[src/rtl/button_counter4_if.sv]
// rtl/button_counter4_if.sv - pushbutton/switch inputs and B3..B0/wrap outputs of button_counter4
interface button_counter4_if;
    logic       key_up_n;
    logic       key_down_n;
    logic       load;
    logic [3:0] sw;
    logic       B3;
    logic       B2;
    logic       B1;
    logic       B0;
    logic       wrap;

    modport master (
        output key_up_n, key_down_n, load, sw,
        input  B3, B2, B1, B0, wrap
    );

    modport slave (
        input  key_up_n, key_down_n, load, sw,
        output B3, B2, B1, B0, wrap
    );
endinterface

[src/rtl/button_counter4.sv]
// rtl/button_counter4.sv - debounced up/down pushbutton counter with switch load, feeding a 4-bit decoder
module button_counter4 #(
    parameter int DEBOUNCE_CYCLES = 1000000
) (
    input  logic             clk,
    input  logic             reset,
    button_counter4_if.slave bus
);
    localparam int CW = $clog2(DEBOUNCE_CYCLES);
    localparam logic [CW-1:0] CNT_LAST = CW'(DEBOUNCE_CYCLES - 1);

    // bit 0 = up key, bit 1 = down key; all key levels are active-low
    logic [1:0]    sync1;
    logic [1:0]    sync2;
    logic [1:0]    stable;
    logic [1:0]    stable_d;
    logic [1:0]    ev;
    logic [CW-1:0] cnt [2];

    logic [3:0]    count;
    logic          wrap_q;
    logic [3:0]    next_count;
    logic          next_wrap;

    always_ff @(posedge clk) begin
        if (reset) begin
            sync1    <= 2'b11;
            sync2    <= 2'b11;
            stable   <= 2'b11;
            stable_d <= 2'b11;
            ev       <= 2'b00;
            for (int k = 0; k < 2; k++) begin
                cnt[k] <= '0;
            end
        end else begin
            sync1    <= {bus.key_down_n, bus.key_up_n};
            sync2    <= sync1;
            stable_d <= stable;
            // a press is the accepted level falling; release is ignored
            ev       <= stable_d & ~stable;
            for (int k = 0; k < 2; k++) begin
                if (sync2[k] == stable[k]) begin
                    cnt[k] <= '0;
                end else if (cnt[k] == CNT_LAST) begin
                    stable[k] <= sync2[k];
                    cnt[k]    <= '0;
                end else begin
                    cnt[k] <= cnt[k] + 1'b1;
                end
            end
        end
    end

    always_comb begin
        next_count = count;
        next_wrap  = 1'b0;
        if (bus.load) begin
            next_count = bus.sw;
        end else if (ev == 2'b01) begin
            next_count = count + 4'd1;
            next_wrap  = (count == 4'd15);
        end else if (ev == 2'b10) begin
            next_count = count - 4'd1;
            next_wrap  = (count == 4'd0);
        end
    end

    always_ff @(posedge clk) begin
        if (reset) begin
            count  <= 4'd0;
            wrap_q <= 1'b0;
        end else begin
            count  <= next_count;
            wrap_q <= next_wrap;
        end
    end

    assign bus.B3   = count[3];
    assign bus.B2   = count[2];
    assign bus.B1   = count[1];
    assign bus.B0   = count[0];
    assign bus.wrap = wrap_q;
endmodule

[src/flat_wrapper.sv]
// flat-port wrapper written by rule: the top's interface ports become plain ports
module button_counter4_flat 
#(
    parameter int DEBOUNCE_CYCLES = 1000000
)
  (clk, reset, bus_key_up_n, bus_key_down_n, bus_load, bus_sw, bus_B3, bus_B2, bus_B1, bus_B0, bus_wrap);
  button_counter4_if bus_i ();
  input  logic clk;
  input  logic reset;
  input wire logic [$bits(bus_i.key_up_n)-1:0] bus_key_up_n;
  input wire logic [$bits(bus_i.key_down_n)-1:0] bus_key_down_n;
  input wire logic [$bits(bus_i.load)-1:0] bus_load;
  input wire logic [$bits(bus_i.sw)-1:0] bus_sw;
  output wire logic [$bits(bus_i.B3)-1:0] bus_B3;
  output wire logic [$bits(bus_i.B2)-1:0] bus_B2;
  output wire logic [$bits(bus_i.B1)-1:0] bus_B1;
  output wire logic [$bits(bus_i.B0)-1:0] bus_B0;
  output wire logic [$bits(bus_i.wrap)-1:0] bus_wrap;
  assign bus_i.key_up_n = bus_key_up_n;
  assign bus_i.key_down_n = bus_key_down_n;
  assign bus_i.load = bus_load;
  assign bus_i.sw = bus_sw;
  assign bus_B3 = bus_i.B3;
  assign bus_B2 = bus_i.B2;
  assign bus_B1 = bus_i.B1;
  assign bus_B0 = bus_i.B0;
  assign bus_wrap = bus_i.wrap;
  button_counter4 #(.DEBOUNCE_CYCLES(DEBOUNCE_CYCLES)) u_core (.clk(clk), .reset(reset), .bus(bus_i));
endmodule
[config.mk]
export PLATFORM = ihp-sg13g2
export DESIGN_NAME = button_counter4_flat
export DESIGN_NICKNAME = d
export VERILOG_FILES = /design/src/rtl/button_counter4_if.sv /design/src/rtl/button_counter4.sv /design/src/flat_wrapper.sv
export SDC_FILE = /design/constraint.sdc
export NUM_CORES = 1
export LEC_CHECK = 0
export BUFFER_PORTS_ARGS = -buffer_cell sg13g2_buf_4
export CORE_ASPECT_RATIO = 1.25
export CORE_MARGIN = 18
export CORE_UTILIZATION = 42
export CTS_CLUSTER_SIZE = 6
export DETAILED_ROUTE_END_ITERATION = 7
export GPL_TIMING_DRIVEN = 0
export PLACE_DENSITY = 0.68
export SETUP_SLACK_MARGIN = 0.02
export SKIP_CTS_REPAIR_TIMING = 1
export SYNTH_ARGS = -nofsm -noshare
export SYNTH_HDL_FRONTEND = slang
export SYNTH_SLANG_ARGS = --single-unit
export TNS_END_PERCENT = 1
[constraint.sdc]
create_clock -name clk -period 1.1 [get_ports clk]
set_input_delay 0.22 -clock clk [delete_from_list [all_inputs] [get_ports clk]]
set_output_delay 0.22 -clock clk [all_outputs]
set_load 0.005 [all_outputs]
Yosys cells after proc, flatten, opt, wreduce, memory -nomap -nowiden
Memories as Yosys holds them, arrays and structs flattened.
Cells that the tools add are included.
{"block": "totals", "reg_bits": 15, "ramBits": 40, "wordCells": 70, "memories": 1}
{"name": "u_core.cnt", "depth": 2, "word_bits": 20, "rd": 2, "rd_clocked_by_memory_dff": 0, "wr": 2, "line": "button_counter4.sv:18", "text": "logic [CW-1:0] cnt [2];"}
{"block": "op_classes", "add_sub_neg": 4, "n_eq_ne": 7, "muxes": 35, "bitwise_logic": 10, "n_reduce_logical": 5}
{"op": "20-bit two-way mux", "count": 6}
{"op": "20-bit by 1-bit adder with 20-bit output (second input constant)", "count": 2}
{"op": "20-bit == test (second input constant)", "count": 2}
{"op": "1-bit two-way mux", "count": 26}
{"op": "4-bit two-way mux", "count": 3}
{"op": "1-bit OR", "count": 6}
{"op": "4-bit by 1-bit adder with 4-bit output (second input constant)", "count": 1}
{"op": "4-bit == test (second input constant)", "count": 1}
{"op": "4-bit zero test", "count": 1}
{"op": "2-bit AND reduction", "count": 2}
{"op": "4-bit by 1-bit subtractor with 4-bit output (second input constant)", "count": 1}
{"op": "3-bit nonzero test", "count": 1}
{"op": "2-bit bitwise AND", "count": 1}
{"op": "1-bit == test", "count": 2}
{"op": "2-bit by 1-bit == test with 1-bit output (second input constant)", "count": 1}
{"op": "2-bit == test (second input constant)", "count": 1}
{"op": "1-bit inverter", "count": 2}
{"op": "2-bit inverter", "count": 1}
{"op": "2-bit OR reduction", "count": 1}

Logic depth before layout (Yosys ltp)
Gate-level depths: netlist (run 1).
{"block": "logic_depth", "ltp_word": 7, "ltp_mapped": 7, "depth_no_buf": 5}

Least setup slack after synthesis (run 1)
Ideal clock, no wire load.
{"block": "synth_path", "kind": "register to register", "start": "memory u_core.cnt[0][1] (netlist name)", "end": "memory u_core.cnt[0][19] (netlist name)", "arrival_time_ps": 1077, "required_ps": 980, "path_slack_ps": -98, "stages_incl_launch_ff": 6, "synth_period_minus_slack_ps": 1198, "path_cell_list": "dfrbpq_1 nand4_1 nor4_2 nand4_1 xor2_1 nor2_2"}
{"element": "from (decl)", "line": "button_counter4.sv:18"}

==> impl_metrics.yaml, run 1 <==
logic_synthesis:
  yosysWarnings: 1
  synth.distinct_cells: 29
  netlist_area_sq_mm: 0.00474
  synthTopCellsByArea: "dfrbpq_1 57%, nor2_1 8.0%, xnor2_1 7.3%"
  syn_avg_cell_area_sq_um: 18.2
  seq_area_frac_synth_pct: 56.8
  synthCells: 261
  synth_top_area_share_pct: 56.8
  synth-seq-cells: 55
  synth_top_cell_by_area: "dfrbpq_1"
  synth-main-ff-cell: "dfrbpq_1"
layout:
  final_common_cell: "tiehi"
  fin_cells: 375
  fin_nets: 379
  mostFrequentLayoutCells: "55 x tiehi, 45 x dfrbpq_1, 43 x nor2_1"
  diodes: 0
  final_area_sq_mm: 0.00601
  n_fill_cell: 611
  drive_gt1_share_pct: 15.2
  area_delta_synth_final_pct: 26.9
clock_tree:
  clock_path_buffers: 2
  htree_levels: 3
  cts_buffers: 9
  cts-root-buf: "buf_4"
  clock_latency_ns: 0.24
  cts.sinks: 55
  tritoncts: "built"
  path_clk_slew_ns: 0.05
run_status:
  status: "complete, but fails checks"
  failed_checks: "negative setup slack"
timing:
  tightest_slew_ns: 0.312
  fmax_ghz: 0.810
  finalSetupViolCount: 26
  final.min_clock_period_ns: 1.24
  skew_ns: 0.00387
  setup_tns_ns: -2.57
  grt_setup_unrepaired: "yes"
  drv_fanout: 0
  worst_slack_ns: -0.135
  holdWs_ns: 0.148
  hold_viol: 0
  period_share_pct: 112
  drv_slew: 0
  slew_headroom_pct: 87.6
hold_path:
  hold_path.startpoint: "bus_sw[3]"
  worstHoldPathType: "in -> reg"
detailed_routing:
  dr.pass1.iters: 4
  drt_iter0_markers: 80
  avgViaCountPerCell: 4.97
  routed_wl_mm: 6.49
  num_vias: 1862
  antenna_left: 0
  wl_per_cell_um: 17.3
  drc_errors: 0
placement:
  dp_hpwl_mm: 4.52
  gp_congestion: 0.474
  dp.cells: 333
  port-buffer-count: 12
  dp_worst_setup_slack_ns: -0.595
  dpl_cell_area_sq_mm: 0.00537
critical_path:
  rrSetupSlack_ns: -0.14
  crit_path_end: "u_core.cnt[1][12]"
  worstPathMaxFanout: 5
  end_kind: "flop"
  worstPathArrival_ns: 1.36
  r2r-end: "u_core.cnt[1][12]"
  critPathLaunch: "u_core.cnt[1][2]"
  worst-setup-path-type: "reg -> reg"
  crit_path_start_kind: "flop"
  reg2reg_from: "u_core.cnt[1][2]"
  required_ns: 1.23
  ff2ff_path_depth: 6
power_and_ir_drop:
  leakagePower_nw: 344
  vdd_ir_drop_max_uv: 3690
  power_density_mw_per_mm2: 597
die:
  row_count: 31
  tap_cells: 0
  dieArea_sq_mm: 0.0203
  dieWidth_um: 131
  initial_utilization_pct: 42.8
  core-area_sq_mm: 0.0111
  top_level_ports: 14
  die_y_um: 155
global_route:
  grt.total_usage_pct: 4.52
  grt_first_pass_wirelength_mm: 10.3
  first_global_vias: 1785
  antenna_found_initial: 0
  gr-total-overflow: 0
  grt_max_degree: 9
job:
  max-cap-violations: 0
## Yosys cell counts, types with 4 or more instances
master,instances
and2_1,6
dfrbpq_1,55
inv_1,9
nand2_1,17
nand2b_1,4
nand3_1,13
nand4_1,8
nor2_1,52
nor2b_1,5
nor3_1,5
nor4_1,7
o21ai_1,6
or2_1,8
xnor2_1,24
xor2_1,19
## through the flow
| step | utilization (%) | total power [mW] |
|---|---|---|
| floorplan | - | 2.77 |
| global placement | 48.1 | 2.81 |
| detailed placement | 48.5 | 2.81 |
| CTS | 50.1 | 3.60 |
| global route | 54.3 | 3.71 |
| finish | 54.3 | 3.59 |
## metal layers
| layer | up-vias | global-route usage [%] | routed length (um) |
|---|---|---|---|
| Metal1 | 1070 | - | - |
| Metal2 | 779 | 12.5 | 3920 |
| Metal3 | 13 | 6.43 | 2530 |
| Metal4 | 0 | 0 | 41 |
| Metal5 | - | 0 | 0 |
## worst min-delay path by stage
stage / to / cells past startpoint
after global placement: u_core.ev[0] / 2
after detailed placement: u_core.ev[1] / 2
after CTS: u_core.count[3] / 3
after global routing: u_core.count[3] / 3
after floorplan: u_core.ev[0] / 2
final: u_core.count[3] / 3
## critical path, stage by stage, from the launching register on
cell      delay, ns
dfrbpq_2       0.20
and4_2         0.20
buf_1          0.09
nand4_1        0.29
nor3_1         0.17
xnor2_1        0.13
nor2_2         0.04
## final cells by class
cell class | count | area [sq um] | share of cell area (%)
Tie cell | 55 | 399 | 6.64
Buffer | 6 | 136 | 2.26
Inverter | 9 | 49.0 | 0.814
Timing Repair Buffer | 44 | 546 | 9.08
Sequential cell | 55 | 2710 | 45.1
Clock buffer | 15 | 174 | 2.90
Clock inverter | 1 | 5.44 | 0.0905
Multi-Input combinational cell | 190 | 1990 | 33.1
## cell families after synthesis
| family | count (synthesis) | share of synthesized area, % |
|---|---|---|
| compound gates | 8 | 1.57 |
| xor+xnor | 43 | 13.2 |
| buf+inv | 15 | 2.18 |
| flops | 55 | 56.8 |
| mux | 3 | 1.15 |
| other cells | 1 | 0.153 |
| simple gates | 136 | 25.0 |
## sequential cells by signal, indices dropped and copies added (netlist names)
register,cells
u_core.cnt,40
u_core.count,4
u_core.ev,2
u_core.stable,2
u_core.stable_d,2
u_core.sync1,2
u_core.sync2,2
u_core.bus.wrap,1
## power by group
group          switching [mW]  internal, mW
registers             0.00819          2.68
logic                  0.0523        0.0561
clock network           0.431         0.366
Note: power is estimated with default switching activity, not from simulation.
==> run 2, diff against run 1 <==
- CORE_MARGIN: 18 -> not set
==> run 2 against run 1 <==
- the flow still finishes with violations (negative setup slack)
- utilization shrank 0.72 points
- clock power is essentially flat
- critical path depth is 2 higher
- global-route usage about the same
- largest power group unchanged
==> impl_metrics.yaml, run 2 (synthesis results as in run 1) <==
die:
  tap_cells: 0
  row_count: 31
  dieWidth_um: 130
  top_level_ports: 14
  dieArea_sq_mm: 0.0200
  die_y_um: 154
  core-area_sq_mm: 0.0111
  initial_utilization_pct: 42.8
hold_path:
  hold_depth: 3
  hold_path.startpoint: "bus_sw[3]"
  worstHoldPathType: "in -> reg"
  min_delay_worst_endpoint: "u_core.count[3]"
global_route:
  first_global_vias: 1781
  grt.total_usage_pct: 4.52
  grt_max_degree: 9
  grt_first_pass_wirelength_mm: 10.2
  gr-total-overflow: 0
  antenna_found_initial: 0
critical_path:
  worst-setup-path-type: "reg -> reg"
  required_ns: 1.21
  crit_path_start_kind: "flop"
  rrSetupSlack_ns: -0.14
  reg2reg_from: "u_core.cnt[0][3]"
  end_kind: "flop"
  worstPathMaxFanout: 8
  critPathLaunch: "u_core.cnt[0][3]"
  worstPathArrival_ns: 1.35
  ff2ff_path_depth: 8
  r2r-end: "u_core.cnt[0][15]"
placement:
  dp_worst_setup_slack_ns: -0.583
  dp.cells: 333
  gp_congestion: 0.471
  port-buffer-count: 12
  dp_hpwl_mm: 4.58
power_and_ir_drop:
  switching_power_mw: 0.492
  p_clk_share_pct: 22.2
  vdd_ir_drop_max_uv: 4980
  leakagePower_nw: 347
  power_density_mw_per_mm2: 605
  switching_share_pct: 13.7
  p_int_mw: 3.10
  p_comb_share_pct: 3.0
  p_seq_share_pct: 74.8
layout:
  fin_nets: 377
  n_fill_cell: 619
  fin_util_pct: 53.6
  largest_register_ffs: 40
  top_register: "u_core.cnt"
  fin_cells: 373
  reg.largest.list: "u_core.cnt x40, u_core.count x4"
  area_delta_synth_final_pct: 25.2
  final_common_cell: "tiehi"
  drive_gt1_share_pct: 13.4
  diodes: 0
  mostFrequentLayoutCells: "55 x tiehi, 49 x nor2_1, 47 x dfrbpq_1"
timing:
  finalSetupViolCount: 31
  drv_slew: 0
  grt_setup_unrepaired: "yes"
  slew_headroom_pct: 92.3
  skew_ns: 0.00621
  hold_viol: 0
  fmax_ghz: 0.809
  worst_slack_ns: -0.135
  period_share_pct: 112
  drv_fanout: 0
  holdWs_ns: 0.159
  tightest_slew_ns: 0.192
  final.min_clock_period_ns: 1.24
clock_tree:
  cts_buffers: 9
  tritoncts: "built"
  clock_latency_ns: 0.24
  htree_levels: 3
  path_clk_slew_ns: 0.05
  clock_path_buffers: 2
  cts-root-buf: "buf_4"
  cts.sinks: 55
detailed_routing:
  dr.pass1.iters: 4
  avgViaCountPerCell: 4.97
  num_vias: 1853
  antenna_left: 0
  drc_errors: 0
  routed_wl_mm: 6.63
  wl_per_cell_um: 17.8
  drt_iter0_markers: 85
job:
  max-cap-violations: 0
run_status:
  status: "complete, but fails checks"
  failed_checks: "negative setup slack"
-- run 2: power groups by stage --
| stage | Clock [mW] | Sequential (mW) | Combinational [mW] |
|---|---|---|---|
| floorplan | 0 | 2.72 | 0.0495 |
| global placement | 0 | 2.72 | 0.0814 |
| detailed placement | 0 | 2.72 | 0.0846 |
| CTS | 0.829 | 2.68 | 0.0850 |
| global route | 0.909 | 2.68 | 0.119 |
| finish | 0.797 | 2.69 | 0.106 |
-- run 2: worst max path at each step --
stage | cells past startpoint | end | slack, ns
floorplan | 5 | u_core.cnt[0][19] | -0.04
global placement | 6 | u_core.cnt[0][11] | -0.24
detailed placement | 9 | u_core.cnt[1][15] | -0.58
CTS | 9 | u_core.cnt[1][15] | -0.60
global route | 9 | u_core.cnt[1][19] | -0.28
finish | 8 | u_core.cnt[0][15] | -0.14
-- run 2: area by class of cell --
cell class / count / area (sq um) / area share (%)
tie cells: 55 / 399 / 6.73
plain buffers: 6 / 114 / 1.93
multi-input cells: 190 / 1970 / 33.2
clock inverters: 1 / 5.44 / 0.0917
flip-flops and latches: 55 / 2710 / 45.6
clock buffers: 15 / 174 / 2.93
repair buffers: 42 / 513 / 8.65
inverters: 9 / 49.0 / 0.825
-- run 2: critical path, cell delays in order (launching register included) --
cell      delay [ns]
dfrbpq_2        0.20
nand4_1         0.12
buf_2           0.11
buf_1           0.08
nor4_2          0.15
buf_4           0.16
nand2_2         0.07
or3_1           0.14
a21oi_1         0.09
-- run 2: stage by stage --
stage / power, mW / area, sq um / setup TNS, ns
after floorplan: 2.77 / 5150 / -0.421
after detailed placement: 2.81 / 5370 / -13.62
final: 3.59 / 5930 / -2.83
after global placement: 2.81 / 5330 / -5.55
after global routing: 3.71 / 5930 / -6.82
after CTS: 3.60 / 5550 / -14.15
-- run 2: layer usage --
| layer | vias to the layer above | GRT usage (%) | routed length [um] | share of wire [%] |
|---|---|---|---|---|
| Metal2 | 784 | 12.6 | 4060 | 61 |
| Metal5 | - | 0 | 0 | 0 |
| Metal3 | 6 | 6.35 | 2540 | 38 |
| Metal1 | 1063 | - | - | - |
| Metal4 | 0 | 0 | 33 | 0.50 |
